**config.mk**
```make
export PLATFORM = ihp-sg13g2
export DESIGN_NAME = coproc_result_queue
export DESIGN_NICKNAME = d
export VERILOG_FILES = /design/src/rtl/coproc_result_queue_pkg.sv /design/src/rtl/coproc_result_queue_id_match.sv /design/src/rtl/coproc_result_queue.sv
export SDC_FILE = /design/constraint.sdc
export NUM_CORES = 1
export LEC_CHECK = 0
export BUFFER_PORTS_ARGS = -buffer_cell sg13g2_buf_2
export CORE_ASPECT_RATIO = 1.5
export CORE_MARGIN = 20
export CORE_UTILIZATION = 55
export DETAILED_ROUTE_END_ITERATION = 7
export PLACE_DENSITY = 0.88
export SLEW_MARGIN = 15
export SYNTH_ARGS = -nofsm -noshare
export SYNTH_HDL_FRONTEND = slang
export SYNTH_SLANG_ARGS = --single-unit
```
**constraint.sdc**
```tcl
create_clock -name clk_i -period 4 [get_ports clk_i]
set_clock_uncertainty 0.15 [all_clocks]
set_input_delay 0 -clock clk_i [delete_from_list [all_inputs] [get_ports clk_i]]
set_output_delay 0 -clock clk_i [all_outputs]
set_load 0.03 [all_outputs]
```
**src/rtl/coproc_result_queue_pkg.sv**
```systemverilog
// Shared types for the coprocessor result queue: entry layout, result packet
// and the conversion from a head entry to what the result channel presents.
package coproc_result_queue_pkg;

  localparam int unsigned CP_ID_W   = 4;
  localparam int unsigned CP_XLEN   = 32;
  localparam int unsigned EXCCODE_W = 6;
  localparam int unsigned RD_W      = 5;

  typedef struct packed {
    logic valid;
    logic done;
    logic committed;
    logic killed;
  } entry_flags_t;

  typedef struct packed {
    entry_flags_t         flags;
    logic [CP_ID_W-1:0]   id;
    logic [RD_W-1:0]      rd;
    logic                 we;
    logic [CP_XLEN-1:0]   data;
    logic                 exc;
    logic [EXCCODE_W-1:0] exccode;
  } queue_entry_t;

  typedef struct packed {
    logic [CP_ID_W-1:0]   id;
    logic [CP_XLEN-1:0]   data;
    logic [RD_W-1:0]      rd;
    logic                 we;
    logic                 exc;
    logic [EXCCODE_W-1:0] exccode;
  } result_pkt_t;

  // A faulting instruction never writes its destination register.
  function automatic result_pkt_t entry_to_result(input queue_entry_t e);
    result_pkt_t p;
    p.id      = e.id;
    p.data    = e.data;
    p.rd      = e.rd;
    p.we      = e.we & ~e.exc;
    p.exc     = e.exc;
    p.exccode = e.exccode;
    return p;
  endfunction

endpackage

```
**src/rtl/coproc_result_queue_id_match.sv**
```systemverilog
// One-hot CAM lookup of an instruction ID against every valid queue entry.
module coproc_id_match #(
  parameter int unsigned DEPTH = 4,
  parameter int unsigned ID_W  = 4
) (
  input  logic [DEPTH-1:0]           valid,
  input  logic [DEPTH-1:0][ID_W-1:0] ids,
  input  logic [ID_W-1:0]            key,
  output logic                       hit,
  output logic [DEPTH-1:0]           onehot
);

  // compare the key against each live entry
  always_comb begin
    for (int i = 0; i < DEPTH; i++) begin
      onehot[i] = valid[i] & (ids[i] == key);
    end
  end

  assign hit = |onehot;

endmodule

```
**src/rtl/coproc_result_queue.sv**
```systemverilog
// In-order result/commit queue between coprocessor execute and the result
// channel; committed results leave in issue order, killed entries vanish.
module coproc_result_queue
  import coproc_result_queue_pkg::*;
#(
  parameter int unsigned DEPTH      = 4,
  parameter int unsigned X_ID_WIDTH = CP_ID_W,
  parameter int unsigned XLEN       = CP_XLEN
) (
  input  logic                     clk_i,
  input  logic                     rst_i,
  input  logic                     alloc_valid_i,
  output logic                     alloc_ready_o,
  input  logic [X_ID_WIDTH-1:0]    alloc_id_i,
  input  logic [4:0]               alloc_rd_i,
  input  logic                     alloc_we_i,
  input  logic                     done_valid_i,
  input  logic [X_ID_WIDTH-1:0]    done_id_i,
  input  logic [XLEN-1:0]          done_data_i,
  input  logic                     done_exc_i,
  input  logic [5:0]               done_exccode_i,
  input  logic                     commit_valid_i,
  input  logic [X_ID_WIDTH-1:0]    commit_id_i,
  input  logic                     commit_kill_i,
  output logic                     result_valid_o,
  input  logic                     result_ready_i,
  output logic [X_ID_WIDTH-1:0]    result_id_o,
  output logic [XLEN-1:0]          result_data_o,
  output logic [4:0]               result_rd_o,
  output logic                     result_we_o,
  output logic                     result_exc_o,
  output logic [5:0]               result_exccode_o,
  output logic [$clog2(DEPTH):0]   count_o,
  output logic                     proto_err_o
);

  localparam int unsigned PTR_W = $clog2(DEPTH);
  localparam int unsigned CNT_W = PTR_W + 1;
  localparam logic [CNT_W-1:0] DEPTH_C = CNT_W'(DEPTH);

  queue_entry_t                     entries_r [DEPTH];
  logic [PTR_W-1:0]                 head_r;
  logic [PTR_W-1:0]                 tail_r;
  logic [CNT_W-1:0]                 count_r;
  logic                             proto_err_r;

  logic [DEPTH-1:0]                 valid_s;
  logic [DEPTH-1:0][CP_ID_W-1:0]    ids_s;
  logic                             done_hit_s;
  logic [DEPTH-1:0]                 done_oh_s;
  logic                             commit_hit_s;
  logic [DEPTH-1:0]                 commit_oh_s;
  logic                             done_dup_s;
  logic                             commit_dup_s;
  logic                             proto_evt_s;
  logic                             alloc_s;
  logic                             head_kill_s;
  logic                             head_out_s;
  logic                             pop_s;
  queue_entry_t                     head_s;
  queue_entry_t                     alloc_entry_s;
  result_pkt_t                      result_pkt_s;

  // flatten entry state for the two ID lookups and flag repeat updates
  always_comb begin
    done_dup_s   = 1'b0;
    commit_dup_s = 1'b0;
    for (int i = 0; i < DEPTH; i++) begin
      valid_s[i]   = entries_r[i].flags.valid;
      ids_s[i]     = entries_r[i].id;
      done_dup_s   = done_dup_s | (done_oh_s[i] & entries_r[i].flags.done);
      commit_dup_s = commit_dup_s | (commit_oh_s[i] &
                     (entries_r[i].flags.committed | entries_r[i].flags.killed));
    end
  end

  coproc_id_match #(.DEPTH(DEPTH), .ID_W(CP_ID_W)) u_done_match (
    .valid  (valid_s),
    .ids    (ids_s),
    .key    (done_id_i),
    .hit    (done_hit_s),
    .onehot (done_oh_s)
  );

  coproc_id_match #(.DEPTH(DEPTH), .ID_W(CP_ID_W)) u_commit_match (
    .valid  (valid_s),
    .ids    (ids_s),
    .key    (commit_id_i),
    .hit    (commit_hit_s),
    .onehot (commit_oh_s)
  );

  assign alloc_ready_o = (count_r < DEPTH_C);
  assign alloc_s       = alloc_valid_i & alloc_ready_o;
  assign head_s        = entries_r[head_r];
  assign head_kill_s   = head_s.flags.valid & head_s.flags.killed;
  assign head_out_s    = head_s.flags.valid & head_s.flags.done &
                         head_s.flags.committed & ~head_s.flags.killed;
  assign pop_s         = head_kill_s | (head_out_s & result_ready_i);
  assign proto_evt_s   = (done_valid_i & (~done_hit_s | done_dup_s)) |
                         (commit_valid_i & (~commit_hit_s | commit_dup_s));

  // fresh entry image written at the tail
  always_comb begin
    alloc_entry_s                 = '0;
    alloc_entry_s.flags.valid     = 1'b1;
    alloc_entry_s.id              = alloc_id_i;
    alloc_entry_s.rd              = alloc_rd_i;
    alloc_entry_s.we              = alloc_we_i;
  end

  // Outputs depend only on registered head state; zero when nothing is offered.
  always_comb begin
    if (head_out_s) begin
      result_pkt_s = entry_to_result(head_s);
    end else begin
      result_pkt_s = '0;
    end
  end

  assign result_valid_o   = head_out_s;
  assign result_id_o      = result_pkt_s.id;
  assign result_data_o    = result_pkt_s.data;
  assign result_rd_o      = result_pkt_s.rd;
  assign result_we_o      = result_pkt_s.we;
  assign result_exc_o     = result_pkt_s.exc;
  assign result_exccode_o = result_pkt_s.exccode;
  assign count_o          = count_r;
  assign proto_err_o      = proto_err_r;

  // Entry updates; a pop is written last so it overrides a same-cycle update.
  always_ff @(posedge clk_i) begin
    if (rst_i) begin
      for (int i = 0; i < DEPTH; i++) begin
        entries_r[i] <= '0;
      end
      head_r      <= '0;
      tail_r      <= '0;
      count_r     <= '0;
      proto_err_r <= 1'b0;
    end else begin
      for (int i = 0; i < DEPTH; i++) begin
        if (done_valid_i && done_oh_s[i] && !entries_r[i].flags.done) begin
          entries_r[i].flags.done <= 1'b1;
          entries_r[i].data       <= done_data_i;
          entries_r[i].exc        <= done_exc_i;
          entries_r[i].exccode    <= done_exccode_i;
        end
        if (commit_valid_i && commit_oh_s[i] &&
            !entries_r[i].flags.committed && !entries_r[i].flags.killed) begin
          entries_r[i].flags.committed <= ~commit_kill_i;
          entries_r[i].flags.killed    <= commit_kill_i;
        end
      end
      if (pop_s) begin
        entries_r[head_r].flags <= '0;
        head_r                  <= head_r + PTR_W'(1);
      end
      if (alloc_s) begin
        entries_r[tail_r] <= alloc_entry_s;
        tail_r            <= tail_r + PTR_W'(1);
      end
      if (proto_evt_s) begin
        proto_err_r <= 1'b1;
      end
      count_r <= count_r + CNT_W'(alloc_s) - CNT_W'(pop_s);
    end
  end

endmodule

```
### After elaboration in Yosys (flattened, before gate mapping)

Memory sizes are Yosys's and may differ from the RTL's. A register that Yosys moved wholly into a read port is not among the register bits.
Index checks and enable logic that the tools add are counted.

* bits in registers: 8
* RAM bits: 212
* bits of input ports: 64
* word-level logic and storage cells: 179
* memories kept: 1

Memories
* entries_r: words 4, bits a word 53, rd ports 5, clocked after Yosys merged registers in 1, write ports 6, line coproc_result_queue.sv:41 `queue_entry_t entries_r [DEPTH];`

* add/sub/neg operators: 4
* order comparisons: 1
* eq/ne operators: 8
* multiplexer cells: 59
* bitwise operators: 68
* reductions and logical operators: 34

Operator list (number)
* two-way mux 32 bit: 4
* two-way mux 49 bit: 1
* two-way mux 1 bit: 48
* OR 1 bit: 38
* equality test 4 bit: 8
* bitwise AND 1 bit: 25
* two-way mux 6 bit: 4
* logical AND 1 bit: 20
* zero test 1 bit: 12
* OR reduction 4 bit: 2
* inverter 1 bit: 5
* adder 2 x 1 -> 2 bit (second input constant): 2
* two-way mux 2 bit: 2
* adder 3 x 1 -> 3 bit: 1
* < comparator 3 bit (second input constant): 1
* subtractor 3 x 1 -> 3 bit: 1

### Depth between registers and ports, before layout

Gate-level depths: netlist of run 1.
An unclocked memory read counts as a cell.

* depth in word-level cells: 10
* gate-level depth with buffers: 11
* mapped depth without buffers: 6

### Modules after synthesis

From an unflattened synthesis of run 1, not the netlist that was laid out.

* cell total of the unflattened synthesis: 1161
* area, all modules: 21569.8 µm²

Modules (own cells, without submodules)
* coproc_result_queue: instances 1, cells an instance 1111, area an instance 20844.1 µm², seq. area each 10875.5 µm²
* coproc_id_match: instances 2, cells an instance 25, area an instance 362.9 µm², seq. area each 0.0 µm²

### Worst setup path before layout of run 1

No wires, ideal clock.

* path kind: register to register
* start: memory entries_r[2][47] in the netlist's numbering
* end: memory entries_r[2][30] in the netlist's numbering
* data arrival time: 1.047 ns
* data required time: 3.722 ns
* slack: 2.675 ns
* cell stages (with the launch flop): 11
* clock period less this slack: 1.325 ns
* cells stage by stage: dfrbpq_1 > xor2_1 > nor3_2 > and3_1 > buf_4 > and2_2 > buf_8 > buf_16 > buf_16 > nand2_1 > a21oi_2

RTL lines (line)
* start, declared: coproc_result_queue.sv:41

==> impl_metrics.json, run 1 <==
{
  "slew_headroom": 0.771,
  "crit_path_max_incr_delay_ns": 0.37,
  "path_depth": 8,
  "worstPathRequired_ns": 3.85,
  "drive_gt1_frac": 0.112,
  "seq_area_frac_synth": 0.498,
  "synth_area_leader_cell": "dfrbpq_1",
  "clock-root-buffer": "buf_8",
  "cpMostUsedCell": "buf_1",
  "synth_area_mm2": 0.0218,
  "dieArea_mm2": 0.0576,
  "crit_fanout": 8,
  "min_from": "commit_id_i[2]",
  "wl_per_cell_um": 27.5,
  "flow.area_growth_from_synthesis_pct": 19.2,
  "multi_input_area_mm2": 0.00901,
  "instances_no_fill": 1659,
  "drt_iter0_markers": 775,
  "cts_tree": "built",
  "clk_pin_slew_ns": 0.03,
  "cp_num_buf_inv": 5,
  "grt_setup_unrepaired": "no",
  "n_antenna_cell": 0,
  "via_per_inst": 6.07,
  "grt_pass1_wl_um": 71400,
  "regArea_mm2": 0.0109,
  "num-nets-final": 1724,
  "synth_top_area_frac": 0.498,
  "post_synth_most_frequent_cells": "nand2_1 (243), dfrbpq_1 (222), a21oi_1 (134), nand3_1 (124), o21ai_1 (81)",
  "path_cells": "buf_1 -> mux4_1 -> nor3_1 -> buf_1 -> buf_1 -> buf_1 -> and2_1 -> buf_2",
  "numCtsBuffers": 33,
  "cp-end-kind": "output pin",
  "setup_tns_ns": 0,
  "ff2ff_path_depth": 7,
  "antenna_found_initial": 0,
  "status": "finished, final reports clean",
  "hold_path_class": "in2reg",
  "setup_slack_ns": 1.18,
  "worst_ir_drop_vdd_v": 0.00312,
  "clkSinkCount": 222,
  "remaining_drc_errors": 0,
  "place_hpwl_um": 34500,
  "ys.flop_type": "dfrbpq_1",
  "timing.fmax_ghz": 0.355,
  "n_fill_cell": 1719,
  "period_needed_ns": 2.82,
  "ys_ff_latch": 222,
  "dr.pass1.iters": 5,
  "track_usage": 0.104,
  "drv_fanout": 0,
  "cp-start-kind": "flip-flop",
  "ys_types": 36,
  "gp_congestion": 0.541,
  "tightestPinTransition_ns": 0.574,
  "initial_utilization": 0.565,
  "r2r-end": "count_o[2]",
  "power.leakage_uw": 0.958,
  "clockBufferDepth": 3,
  "pwr_density_cell_mw_per_mm2": 194,
  "dp_slack_ns": 1.48,
  "taps": 0,
  "hold_viol_final": 0,
  "ios": 119,
  "grt_pass1_vias": 10000,
  "wl_um": 45600,
  "slowest_stage": "dfrbpq_1",
  "clkLatencyLatePin_ns": 0.30,
  "vias": 10100,
  "worstPathArrival_ns": 2.67,
  "cp_top_family": "buffers and inverters",
  "port_buffers": 118,
  "core_mm2": 0.0386,
  "min_to": "entries_r[1][50]",
  "r2r_slack_ns": 1.65,
  "cts-resized-gates": 0,
  "grt_max_degree": 9,
  "hold_depth": 5,
  "synth_most_common_cell": "nand2_1",
  "postSynthAreaPerCell_um2": 17.8,
  "placementRows": 63,
  "maxCapViolCount": 0,
  "die_x_um": 203,
  "critical_path_class": "reg2out",
  "cts-htree-levels": 2,
  "netlist_instances": 1224,
  "finalCritPeriodShare": 0.705,
  "fp.dieH_um": 284,
  "drv_slew": 0,
  "overflow": 0,
  "setup_viol": 0,
  "yosysWarnings": 1,
  "dp.cells": 1568,
  "synth_area_leaders": "dfrbpq_1 (50%), mux4_1 (9.1%), nand2_1 (8.1%)",
  "ant_nets": 0
}
## where the power goes
group          switching, uW  internal (uW)
Clock                    633           1100
Sequential              20.2           3050
Combinational            147           98.3
Total                    800           4250
## placed cells by master, fill, tap and decap left out, types with 5 or more instances in the layout
cell type | synthesis | layout
a21oi_1 | 134 | 134
a21oi_2 | 9 | 9
a22oi_1 | 8 | 8
and2_1 | 53 | 53
and3_1 | 12 | 12
buf_1 | 49 | 121
buf_16 | 10 | 28
buf_2 | 26 | 118
buf_8 | 20 | 5
dfrbpq_1 | 222 | 222
dlygate4sd3_1 | 0 | 57
inv_1 | 47 | 47
mux4_1 | 52 | 52
nand2_1 | 243 | 243
nand2_2 | 14 | 14
nand3_1 | 124 | 124
nor2_1 | 30 | 30
nor2b_1 | 9 | 9
nor3_1 | 7 | 7
o21ai_1 | 81 | 81
tiehi | 1 | 222
xnor2_1 | 11 | 11
xor2_1 | 25 | 25
## repair_timing
action	4_1_cts	5_1_grt
setup buffers	0	0
hold buffers	57	0
hold endpoints to repair	217	0
## metal layers
| metal | GRT usage | up-vias | routed length [um] |
|---|---|---|---|
| Metal1 | - | 5030 | - |
| Metal2 | 0.293 | 4639 | 25600 |
| Metal3 | 0.140 | 394 | 17400 |
| Metal4 | 0.00314 | 2 | 2570 |
| Metal5 | 0 | - | 4 |
## per-stage QoR
step / hold slack, ns / area, um2 / total power (uW) / util
floorplan: -0.0613 / 23400 / 3230 / -
global placement: 0.0314 / 23700 / 3290 / 0.614
detailed placement: 0.0389 / 23700 / 3290 / 0.614
CTS: 0.00562 / 26000 / 5050 / 0.674
global route: 0.0323 / 26000 / 5150 / 0.674
finish: 0.0353 / 26000 / 5050 / 0.674
## cell families (layout without fill, tap and decap cells)
group	count (synthesis)	in the layout	share of synthesized area
compound gates	234	234	0.101
xor+xnor	36	36	0.0239
buf+inv	164	378	0.0888
flops	222	222	0.498
mux	53	53	0.0916
other cells	1	222	0.000332
simple gates	514	514	0.197
## worst max-delay path by stage
stage,to,start,slack (ns)
floorplan,entries_r[2][30],entries_r[2][47],2.68
global placement,result_exccode_o[4],flip-flop,1.50
detailed placement,result_exc_o,flip-flop,1.48
CTS,result_exc_o,flip-flop,1.14
global route,result_exc_o,flip-flop,0.91
finish,result_exc_o,flip-flop,1.18
## state kept, by name, indices dropped and copies added (netlist names), named ones only
| name | flops |
|---|---|
| count_o | 3 |
| proto_err_o | 1 |
| head_r | 2 |
| tail_r | 2 |
| entries_r | 212 |
## cell type report
type                    count  share of cell area
clock inverters             1            0.000279
inverters                  48              0.0101
multi-input cells         837               0.346
flip-flops and latches    222               0.418
tie cells                 222              0.0619
repair buffers            296               0.111
clock buffers              33              0.0533
## worst reg2reg max path, stage delays in order, from the launching register on
cell and delay, ns:
dfrbpq_1 0.37, buf_1 0.37, mux4_1 0.23, o21ai_1 0.31, and2_1 0.24, a21oi_1 0.10, a21oi_1 0.08, dlygate4sd3_1 0.37
Note: power is estimated with default switching activity, not from simulation.
==> run 2, diff against run 1 <==
Settings changed: CORE_UTILIZATION 55 to 54, PLACE_DENSITY 0.88 to 0.9.
Clock period 4 ns to 2.45 ns, I/O delays scaled along.
==> run 2 against run 1 <==
Against the previous run:
- cell area is 0.13% higher
- utilization down 1.6 points
- die area rose by 1.5%
- non-clock buffer count is 3 higher
- flip-flop and latch count did not move
- combinational power grew 63%
- final cell count grew 0.18%
- first-iteration DRC count fell by 0.90%
- global-route usage about the same
- sequential share of layout area down 0.052 points
- sequential power is 63% higher
- clock-buffer cell count stayed put
- largest cell class unchanged
==> impl_metrics.json, run 2 (same netlist as run 1, synthesis figures left out) <==
{
  "num-nets-final": 1727,
  "largest_reg_flops": 212,
  "crit_fanout": 8,
  "worstPathArrival_ns": 2.09,
  "n_antenna_cell": 0,
  "critical_path_class": "reg2out",
  "ant_nets": 0,
  "dp.cells": 1571,
  "regMostFlops": "entries_r",
  "clkLatencyLatePin_ns": 0.30,
  "drt_iter0_markers": 768,
  "worstPathRequired_ns": 2.30,
  "r2r-end": "entries_r[3][27]",
  "clock-root-buffer": "buf_8",
  "pwr_density_cell_mw_per_mm2": 316,
  "layout_common_cells": "nand2_1 (243), dfrbpq_1 (222), tiehi (222)",
  "dr.pass1.iters": 5,
  "fp.dieH_um": 286,
  "setup_viol": 0,
  "regToRegStartpoint": "entries_r[3][46]",
  "initial_utilization": 0.551,
  "clkSinkCount": 222,
  "core_mm2": 0.0396,
  "ios": 119,
  "grt_setup_unrepaired": "no",
  "vias": 10200,
  "timing.fmax_ghz": 0.445,
  "wl_um": 46700,
  "via_per_inst": 6.13,
  "port_buffers": 118,
  "die_x_um": 204,
  "cts_tree": "built",
  "drv_slew": 0,
  "clk_pin_slew_ns": 0.03,
  "hold_path_class": "in2reg",
  "track_usage": 0.105,
  "slew_headroom": 0.824,
  "flow.area_growth_from_synthesis_pct": 19.4,
  "wl_per_cell_um": 28.1,
  "worst_ir_drop_vdd_v": 0.00989,
  "hold_depth": 5,
  "grt_max_degree": 9,
  "gp_congestion": 0.524,
  "placementRows": 64,
  "cp-end-kind": "output pin",
  "instances_no_fill": 1662,
  "taps": 0,
  "place_area_mm2": 0.0237,
  "final_area_mm2": 0.0261,
  "dieArea_mm2": 0.0585,
  "r2r_slack_ns": 0.54,
  "cts-resized-gates": 0,
  "drv_fanout": 0,
  "grt_pass1_wl_um": 72400,
  "antenna_found_initial": 0,
  "min_from": "commit_id_i[2]",
  "power.leakage_uw": 1.00,
  "maxCapViolCount": 0,
  "cp-start-kind": "flip-flop",
  "period_needed_ns": 2.24,
  "setup_slack_ns": 0.205,
  "finalCritPeriodShare": 0.916,
  "status": "finished, final reports clean",
  "hold_viol_final": 0,
  "overflow": 0,
  "drive_gt1_frac": 0.115,
  "grt_pass1_vias": 10100,
  "tightestPinTransition_ns": 0.442,
  "numCtsBuffers": 33,
  "clockBufferDepth": 3,
  "remaining_drc_errors": 0,
  "place_hpwl_um": 35900,
  "layout_commonest_cell": "nand2_1",
  "min_to": "entries_r[1][49]",
  "dp_slack_ns": 0.521,
  "cts-htree-levels": 2,
  "ff2ff_path_depth": 8,
  "setup_tns_ns": 0
}
## run 2: through the flow
step / util / hold WS [ns] / total power (uW)
after floorplan: - / -0.0613 / 5270
after global placement: 0.600 / -0.00105 / 5370
after detailed placement: 0.600 / 0.000229 / 5380
after CTS: 0.658 / 0.0150 / 8220
after global routing: 0.658 / 0.0423 / 8400
final: 0.658 / 0.0378 / 8240
## run 2: power breakdown
part | internal (uW) | switching (uW)
clock network | 1800 | 1030
logic | 161 | 238
registers | 4980 | 34.5
total | 6940 | 1300
## run 2: worst max path at each step
stage / slack, ns / start / endpoint
6_report: 0.21 / flip-flop / result_data_o[28]
5_1_grt: 0.07 / flip-flop / result_data_o[28]
4_1_cts: 0.18 / flip-flop / result_data_o[28]
3_5_place_dp: 0.52 / flip-flop / result_data_o[28]
3_3_place_gp: 0.59 / flip-flop / result_data_o[27]
2_1_floorplan: 1.13 / entries_r[2][47] / entries_r[2][30]
## run 2: area by class of cell
cell class                 count  area, um2
fill                        1887      13500
sequential                   222      10900
multi-input combinational    837       9010
timing repair buffer         299       2910
tie                          222       1610
clock buffer                  33       1390
inverter                      48        263
clock inverter                 1       7.26
## run 2: critical path, stage by stage (launching register included)
cell      delay (ns)
dfrbpq_1        0.25
buf_1           0.22
buf_1           0.36
buf_1           0.43
mux4_1          0.34
and2_1          0.09
buf_2           0.11
## run 2: routing by layer
| metal | vias to the layer above | wire length, um | global-route usage |
|---|---|---|---|
| Metal5 | - | 21 | 0 |
| Metal4 | 6 | 3360 | 0.0106 |
| Metal3 | 468 | 17600 | 0.136 |
| Metal2 | 4668 | 25700 | 0.291 |
| Metal1 | 5052 | - | - |
## run 2: timing repair
action | in CTS | in global routing
setup buffers | 0 | 0
endpoints found under the hold margin | 217 | 0
hold buffers | 57 | 0
